$ cat config.mk
export PLATFORM = ihp-sg13g2
export DESIGN_NAME = p18_sound_mixer
export DESIGN_NICKNAME = d
export VERILOG_FILES = /design/src/rtl/p18_sound_mixer.sv
export SDC_FILE = /design/constraint.sdc
export NUM_CORES = 1
export LEC_CHECK = 0
export BUFFER_PORTS_ARGS = -buffer_cell sg13g2_buf_4
export CAP_MARGIN = 20
export CORE_UTILIZATION = 40
export CTS_CLUSTER_DIAMETER = 30
export DETAILED_ROUTE_END_ITERATION = 8
export PLACE_DENSITY = 0.56
export SYNTH_ARGS = -nofsm -noshare
export SYNTH_HDL_FRONTEND = slang
export SYNTH_SLANG_ARGS = --single-unit
$ cat constraint.sdc
create_clock -name clk -period 2.1 [get_ports clk]
set_input_delay 0.42 -clock clk [delete_from_list [all_inputs] [get_ports clk]]
set_output_delay 0.42 -clock clk [all_outputs]
set_load 0.03 [all_outputs]
$ cat src/rtl/p18_sound_mixer.sv
// Multi-channel tone generator: per-channel square wave timed in VGA line pulses,
// note length in frames, mixed onto a single registered speaker bit.
module p18_sound_mixer #(
    parameter int NUM_CH   = 4,
    parameter int PERIOD_W = 8,
    parameter int DUR_W    = 6,
    parameter int MIX_MODE = 0
) (
    input  logic                         clk,
    input  logic                         rst,
    input  logic                         line_pulse,
    input  logic                         frame_pulse,
    input  logic [NUM_CH-1:0]            trig,
    input  logic [NUM_CH*PERIOD_W-1:0]   half_period,
    input  logic [NUM_CH*DUR_W-1:0]      duration,
    input  logic                         mute,
    output logic                         sound,
    output logic [NUM_CH-1:0]            ch_active,
    output logic                         busy
);

    logic [DUR_W-1:0]    dur_cnt [NUM_CH];
    logic [PERIOD_W-1:0] per_cnt [NUM_CH];
    logic [NUM_CH-1:0]   phase;

    logic [PERIOD_W-1:0] hp_fld  [NUM_CH];
    logic [DUR_W-1:0]    dur_fld [NUM_CH];
    logic                mix;

    always_comb begin
        for (int i = 0; i < NUM_CH; i++) begin
            hp_fld[i]    = half_period[i*PERIOD_W +: PERIOD_W];
            dur_fld[i]   = duration[i*DUR_W +: DUR_W];
            ch_active[i] = (dur_cnt[i] != '0);
        end
    end

    assign busy = |ch_active;

    // NOTE: every always_comb output gets a default before any branch so no latch is inferred.
    always_comb begin
        mix = 1'b0;
        if (MIX_MODE == 0) begin
            // Scan high to low so the lowest-index playing channel is written last.
            for (int i = NUM_CH - 1; i >= 0; i--) begin
                if (ch_active[i]) mix = phase[i];
            end
        end else begin
            for (int i = 0; i < NUM_CH; i++) begin
                mix = mix | (phase[i] & ch_active[i]);
            end
        end
    end

    // NOTE: the per-channel counter arrays are plain flops, not RAM, so they take the async reset.
    always_ff @(posedge clk or posedge rst) begin
        if (rst) begin
            for (int i = 0; i < NUM_CH; i++) begin
                dur_cnt[i] <= '0;
                per_cnt[i] <= '0;
            end
            phase <= '0;
            sound <= 1'b0;
        end else begin
            for (int i = 0; i < NUM_CH; i++) begin
                if (trig[i] && (dur_fld[i] != '0)) begin
                    // NOTE: non-blocking assignments keep every channel reading pre-edge state.
                    dur_cnt[i] <= dur_fld[i];
                    per_cnt[i] <= '0;
                    phase[i]   <= 1'b0;
                end else if (ch_active[i]) begin
                    if (frame_pulse && (dur_cnt[i] == DUR_W'(1))) begin
                        // Expiry outranks a coincident tone toggle.
                        dur_cnt[i] <= '0;
                        per_cnt[i] <= '0;
                        phase[i]   <= 1'b0;
                    end else begin
                        if (frame_pulse) dur_cnt[i] <= dur_cnt[i] - DUR_W'(1);
                        if (line_pulse) begin
                            if (hp_fld[i] == '0) begin
                                per_cnt[i] <= '0;
                                phase[i]   <= 1'b0;
                            end else if (per_cnt[i] == hp_fld[i] - PERIOD_W'(1)) begin
                                per_cnt[i] <= '0;
                                phase[i]   <= ~phase[i];
                            end else begin
                                per_cnt[i] <= per_cnt[i] + PERIOD_W'(1);
                            end
                        end
                    end
                end
            end
            sound <= mix & ~mute;
        end
    end

endmodule

* Word-level counts from Yosys, hierarchy flattened
Index checks and enable logic that the tools add are counted.
Word-level totals: register bits 61, latch bits 0, RAM bits 0, bits in read-only memories 0, input port bits 65, output and inout bits 6, logic and storage cells 156, memories kept 0
Operators by class: add/subtract/negate cells 12, multipliers 0, divide/modulo/power cells 0, magnitude comparators 0, equality and inequality tests 8, shift-type cells 0, mux-type cells 68, bitwise operators 6, reductions and logical operators 49
Operators by type and width (number):
- $mux W8 | 24
- $mux W6 | 16
- $reduce_bool A6 Y1 | 8
- $add A8 B1 Y8 const B | 4
- $eq A8 B8 Y1 | 4
- $logic_not A8 Y1 | 4
- $sub A8 B1 Y8 const B | 4
- $mux W1 | 28
- $eq A6 B1 Y1 const B | 4
- $reduce_bool A3 Y1 | 8
- $sub A6 B1 Y6 const B | 4
- $reduce_and A2 Y1 | 8
- $reduce_bool A4 Y1 | 4
- $reduce_and A3 Y1 | 4
- $logic_and A1 B1 Y1 | 8
- $reduce_bool A2 Y1 | 4
- $not A1 Y1 | 5
- $reduce_or A4 Y1 | 1
- $and A1 B1 Y1 | 1

* Longest topological paths before layout
Gate-level depths: netlist of the first run.
depth in word-level cells 8, mapped depth 9, depth with buffers taken out 7

* Least setup slack after synthesis of the first run
Ideal clock, no wire load.
path kind input port to flip-flop, start input port half_period[25], end register per_cnt[0] (netlist bit), setup time 0.129 ns, data arrival time 1.424 ns, required time 1.971 ns, slack 0.547 ns, cell stages on the path 8, buffers on the path 2, cells stage by stage or4_1 > buf_1 > nor4_1 > xnor2_1 > nor3_1 > and4_1 > buf_8 > nor4_2
On the way: cells in the longest elaborated chain, start to end 8, elaborated cells between the ends (all ways) 9, those cells by class add/sub (1); eq/ne (1); mux (6); reduce/logical (1)
RTL lines:
- from (decl) | line 14 | input logic [NUM_CH*PERIOD_W-1:0] half_period,
- $sub A8 B1 Y8 | line 83 | end else if (per_cnt[i] == hp_fld[i] - PERIOD_W'(1)) begin
- $eq A8 B8 Y1 | line 83
- $mux W8 | line 83
- $mux W8 * | line 80 | if (hp_fld[i] == '0) begin
- $mux W8 * | line 79 | if (line_pulse) begin
- $mux W8 * | line 72 | if (frame_pulse && (dur_cnt[i] == DUR_W'(1))) begin
- $mux W8 * | line 71 | end else if (ch_active[i]) begin
- $mux W8 * | line 66 | if (trig[i] && (dur_fld[i] != '0)) begin
- to (signal, indexed assignment) | line 87 | per_cnt[i] <= per_cnt[i] + PERIOD_W'(1);
- to (decl) | line 23 | logic [PERIOD_W-1:0] per_cnt [NUM_CH];
Mark *: on every way between the ends. The rest lies on a longest branch, timed or not. The select of a mux whose other input is x is not followed. A chain may end at the register's enable or synchronous reset.

* Worst setup path after layout of the first run
start register dur_cnt[14] (netlist bit), end output port busy
On the way: cells in the longest elaborated chain, start to end 2
RTL lines:
- from (decl) | line 22 | logic [DUR_W-1:0] dur_cnt [NUM_CH];
- from (signal, indexed assignment) | line 68 | dur_cnt[i] <= dur_fld[i];
- from (signal, indexed assignment) | line 78 | if (frame_pulse) dur_cnt[i] <= dur_cnt[i] - DUR_W'(1);
- $reduce_bool A6 Y1 | line 34 | ch_active[i] = (dur_cnt[i] != '0);
- $reduce_or A4 Y1 | line 38 | assign busy = |ch_active;
- to (decl) | line 19 | output logic busy
No other way between the ends.

==> results of run 1 <==
[per-layer routing]
metal,global-route usage,vias up,share of wire
Metal1,-,2286,-
Metal2,0.171,1975,0.52
Metal3,0.118,62,0.47
Metal4,0.000699,0,0.016
Metal5,0,-,0
[cell type report]
cell class	count	area (um2)	share of cell area
Timing Repair Buffer	96	1200	0.120
Inverter	35	194	0.0194
Multi-Input combinational cell	462	4850	0.485
Clock inverter	3	16.3	0.00163
Sequential cell	61	2990	0.299
Clock buffer	17	749	0.0749
[registers in the layout, summed over array words and instances, names as in the netlist]
signal,flops
dur_cnt,24
sound,1
per_cnt,32
phase,4
[power by group through the flow]
stage	Sequential [mW]	Clock, mW	Combinational, mW
6_report	1.84	1.57	0.515
5_1_grt	1.86	1.66	0.578
2_1_floorplan	1.80	0	0.405
3_3_place_gp	1.85	0	0.505
3_5_place_dp	1.85	0	0.514
4_1_cts	1.84	1.60	0.518
[how the worst max path moves through the flow]
stage                     cells past startpoint             from     endpoint
after detailed placement                      7  half_period[16]  per_cnt[10]
after global placement                        7  half_period[25]   per_cnt[0]
after CTS                                     5      dur_cnt[14]         busy
after global routing                          5       dur_cnt[7]         busy
final                                         5      dur_cnt[14]         busy
after floorplan                               1              rst   dur_cnt[0]
[critical path, delay by kind of cell, from the launching register on]
kind / cells / cell delay [ns]
flops: 1 / 0.22
simple gates: 3 / 0.65
buf+inv: 2 / 0.23
[cells in the final DEF (no fill, tap or decap), types with 9 or more instances in the layout]
| master | n |
|---|---|
| nor2b_1 | 19 |
| nand2_1 | 46 |
| nor4_1 | 13 |
| mux2_1 | 16 |
| a21oi_1 | 40 |
| nor2_1 | 40 |
| buf_1 | 26 |
| a221oi_1 | 9 |
| or3_1 | 15 |
| or2_1 | 10 |
| and2_1 | 13 |
| dfrbpq_1 | 61 |
| or4_1 | 9 |
| xor2_1 | 21 |
| inv_1 | 36 |
| buf_16 | 16 |
| nor3_2 | 9 |
| buf_4 | 70 |
| o21ai_1 | 59 |
| nand2b_1 | 13 |
| xnor2_1 | 21 |
| nand3_1 | 33 |
| nand4_1 | 11 |
| nor3_1 | 26 |
[through the flow]
step / worst slack, ns / hold slack, ns / utilization
after detailed placement: 0.289 / 0.302 / 0.457
after global routing: 0.137 / 0.223 / 0.495
after global placement: 0.344 / 0.301 / 0.457
final: 0.286 / 0.243 / 0.495
after floorplan: 0.402 / 0.281 / -
after CTS: 0.236 / 0.237 / 0.495
[synth_stat cells (7+ instances only)]
cell	count	area share
nand2b_1	13	0.014
nand2_1	46	0.040
nor4_1	13	0.017
and4_1	7	0.012
a21o_1	8	0.012
a21oi_1	40	0.043
or4_1	9	0.016
nor3_1	26	0.028
xnor2_1	21	0.036
nor3_2	9	0.017
xor2_1	21	0.036
and2_1	13	0.014
nand3_1	33	0.036
o21ai_1	59	0.064
a221oi_1	9	0.016
nor2b_1	19	0.021
or3_1	15	0.023
buf_1	16	0.014
mux2_1	16	0.035
inv_1	33	0.021
nor2_1	40	0.035
dfrbpq_1	61	0.36
nand4_1	11	0.014
or2_1	10	0.011
[cells by family after synthesis]
group,Yosys count,synth area share
AO/OA/AOI/OAI,123,0.144
XOR/XNOR,42,0.0725
buffers and inverters,68,0.0678
flip-flops,61,0.356
multiplexers,16,0.0345
AND/OR/NAND/NOR,281,0.326
==> results.toml, run 1 <==
[status]
status = "complete, but fails checks"
failed_checks = "fanout limit"

[finish]
fin_cells = 674
diodes = 0
area_growth_pct = 19.0
final_net_count = 738
drive_gt1_frac = 0.159
fillers = 1204
stdcell_area_um2 = 10000

[drt]
first_iter_violations = 198
vias = 4323
wl_per_cell_um = 24.3
drt_pass1_iterations = 4
dr_wl_metal4_um = 266
wl_metal3_um = 7660
wl_um = 16400
vias_per_cell = 6.41
ant_nets = 0
metal2Wirelength_um = 8460
drc = 0

[critical_path]
path_class = "reg -> out"
startpoint_type = "flip-flop"
cpPeakStageDelay_ns = 0.25
critical_path.max_fanout = 7
r2r_cells = 7
cpMaxStageDelayCell = "or4_1"
endpoint_kind = "output pin"
cp_data_arrival_time_ns = 1.39
regToRegSetupSlack_ns = 0.48
r2r_end = "per_cnt[0]"
crit_chain = "nor4_2 -> and2_1 -> inv_1 -> or4_1 -> buf_4"
required_ns = 1.68
worstReg2RegStart = "dur_cnt[5]"

[power]
seq_power_share = 0.469
swShare = 0.203
p_int_mw = 3.13
p_per_area_nw_per_um2 = 393
total_leakage_power_nw = 696
peakVddDrop_v = 0.00606
pwr-share-clk = 0.400
p_total_mw = 3.93
comb_power_share = 0.131
p_switching_uw = 799

[global_routing]
grt_util_all_layers = 0.0712
grt_pass1_vias = 4455
overflow = 0
grt_max_degree = 17
grt_pass1_wl_um = 26900
antenna_found_initial = 0

[min_path]
hp-class = "in -> reg"
hold_depth = 2
hold_path.startpoint = "mute"
holdPathEnd = "sound"

[placement]
port_buffers = 70
placed_cells = 654
detailed_place_hpwl_um = 13300
place_congestion = 0.511
placed_cell_area_um2 = 9240

[floorplanning]
die_w_um = 180
initial_utilization = 0.416
die_h_um = 180
taps = 0
rows = 37
io_pins = 71
core-area_um2 = 20200
dieArea_um2 = 32400

[yosys]
ys.flop_type = "dfrbpq_1"
synth_nets = 656
syn_area_um2 = 8410
netlist-cell-type-count = 36
yosys_warnings = 1
synth_cells = 591
synth-seq-area-share = 0.356
synth_seq_cells = 61
avgSynthCellArea_um2 = 14.2

[job]
maxCapViolations = 0

[clock_tree]
ctsLongestPathBuffers = 2
cts_resized = 0
clk_pin_slew_worst_paths_ns = 0.03
postCtsSetupBuffers = 0
clock-root-buffer = "buf_8"
htreeDepth = 4
cts_buffers = 17
insertion_delay_ns = 0.30
cts_hold_buf = 0
cts_tree = "done"
cts_sinks = 61

[timing]
skew_ns = 0.0235
finalHoldViolCount = 0
fin_crit_ns = 1.81
finalCritPeriodShare = 0.864
worst_pin_slew_ns = 0.447
rsz0062_at_grt = "false"
slew_viol_final = 0
fanout_violations = 1
timing.setup.tns_ns = 0
fmax_mhz = 551
maxSlewHeadroom = 0.822
setup_viol = 0
Power figures use the tool's default switching activity.
==> run 2, diff against run 1 <==
--- a/config.mk
+++ b/config.mk
@@ -7,10 +7,10 @@
 export LEC_CHECK = 0
 export BUFFER_PORTS_ARGS = -buffer_cell sg13g2_buf_4
 export CAP_MARGIN = 20
-export CORE_UTILIZATION = 40
+export CORE_UTILIZATION = 45
 export CTS_CLUSTER_DIAMETER = 30
 export DETAILED_ROUTE_END_ITERATION = 8
-export PLACE_DENSITY = 0.56
+export PLACE_DENSITY = 0.62
 export SYNTH_ARGS = -nofsm -noshare
 export SYNTH_HDL_FRONTEND = slang
 export SYNTH_SLANG_ARGS = --single-unit
==> results.toml, run 2 (synthesized netlist as in run 1, its figures left out) <==
[status]
status = "complete, but fails checks"
failed_checks = "fanout limit"

[finish]
stdcell_area_um2 = 9610
fillers = 1045
final_cell_mix = "buf_4 (71), dfrbpq_1 (61), o21ai_1 (59)"
drive_gt1_frac = 0.160
largest_reg_flops = 32
area_growth_pct = 14.4
fin_cells = 670
diodes = 0
final_common_cell = "buf_4"
regMostFlops = "per_cnt"
post-route-util = 0.533
final_net_count = 734
top_regs = "per_cnt: 32 flops, dur_cnt: 24 flops, phase: 4 flops"

[power]
comb_power_share = 0.156
pwr-share-clk = 0.279
p_total_mw = 3.25
p_switching_uw = 691
p_per_area_nw_per_um2 = 338
peakVddDrop_v = 0.00588
seq_power_share = 0.565
swShare = 0.212
p_int_mw = 2.56
total_leakage_power_nw = 576

[critical_path]
path_class = "reg -> out"
endpoint_kind = "output pin"
cp_data_arrival_time_ns = 1.44
critical_path.max_fanout = 5
required_ns = 1.68
startpoint_type = "flip-flop"

[timing]
maxSlewHeadroom = 0.817
fanout_violations = 1
fmax_mhz = 538
whs_ns = 0.208
finalHoldViolCount = 0
skew_ns = 0.00348
setup_viol = 0
timing.setup.tns_ns = 0
setup_slack_ns = 0.241
finalCritPeriodShare = 0.885
slew_viol_final = 0
fin_crit_ns = 1.86
worst_pin_slew_ns = 0.458
rsz0062_at_grt = "false"

[job]
maxCapViolations = 0

[floorplanning]
die_h_um = 172
core-area_um2 = 18000
initial_utilization = 0.466
dieArea_um2 = 29500
io_pins = 71
die_w_um = 172
taps = 0
rows = 35

[clock_tree]
insertion_delay_ns = 0.34
htreeDepth = 4
cts_hold_buf = 0
cts_resized = 0
ctsLongestPathBuffers = 2
postCtsSetupBuffers = 0
clock-root-buffer = "buf_4"
clk_pin_slew_worst_paths_ns = 0.03
cts_tree = "done"
cts_buffers = 17
cts_sinks = 61

[min_path]
hp-class = "in -> reg"

[drt]
drc = 0
ant_nets = 0
vias_per_cell = 6.33
vias = 4243
drt_pass1_iterations = 4
first_iter_violations = 164
wl_um = 15400
wl_per_cell_um = 23.0

[global_routing]
grt_pass1_wl_um = 25000
grt_max_degree = 17
antenna_found_initial = 0
grt_util_all_layers = 0.0725
grt_pass1_vias = 4296
overflow = 0

[placement]
place_congestion = 0.506
placed_cells = 650
port_buffers = 70
dp_slack_ns = 0.317
placed_cell_area_um2 = 9210
detailed_place_hpwl_um = 12300
-- run 2: cell types whose count changed in the layout (fill, tap and decap cells not counted), sizes merged --
| cell | change |
|---|---|
| buf | -4 |
-- run 2: area by class of cell --
cell class	instances	area (um2)	area share
clock buffer	17	392	0.0408
sequential	61	2990	0.311
multi-input combinational	462	4850	0.504
timing repair buffer	92	1180	0.122
inverter	35	194	0.0202
clock inverter	3	16.3	0.00170
-- run 2: path summary, 6_finish.rpt --
| kind | slack, ns | endpoint | cells past startpoint | start |
|---|---|---|---|---|
| max | 0.24 | busy | 5 | dur_cnt[7] |
| min | 0.21 | sound | 2 | mute |
| max reg2reg | 0.54 | per_cnt[0] | 7 | dur_cnt[5] |
| min reg2reg | 0.31 | sound | 2 | phase[0] |
| max in group asynchronous | 1.20 | dur_cnt[22] | 4 | rst |
| min in group asynchronous | 0.38 | dur_cnt[10] | 2 | rst |
-- run 2: layer usage --
metal   up-vias  global-route usage  wire length [um]
Metal2     1913               0.175              8110
Metal1     2286                   -                 -
Metal4        0            0.000923               163
Metal3       44               0.120              7160
Metal5        -                   0                 0
-- run 2: worst max-delay path, stage by stage (launching register included) --
cell	delay, ns
dfrbpq_1	0.21
nor3_1	0.25
and3_2	0.23
inv_1	0.09
or4_1	0.22
buf_4	0.10
-- run 2: power groups by stage --
| stage | logic (mW) | registers, mW | clock network [mW] |
|---|---|---|---|
| floorplan | 0.405 | 1.80 | 0 |
| global placement | 0.499 | 1.85 | 0 |
| detailed placement | 0.506 | 1.85 | 0 |
| CTS | 0.509 | 1.84 | 0.924 |
| global route | 0.567 | 1.86 | 0.973 |
| finish | 0.509 | 1.84 | 0.907 |
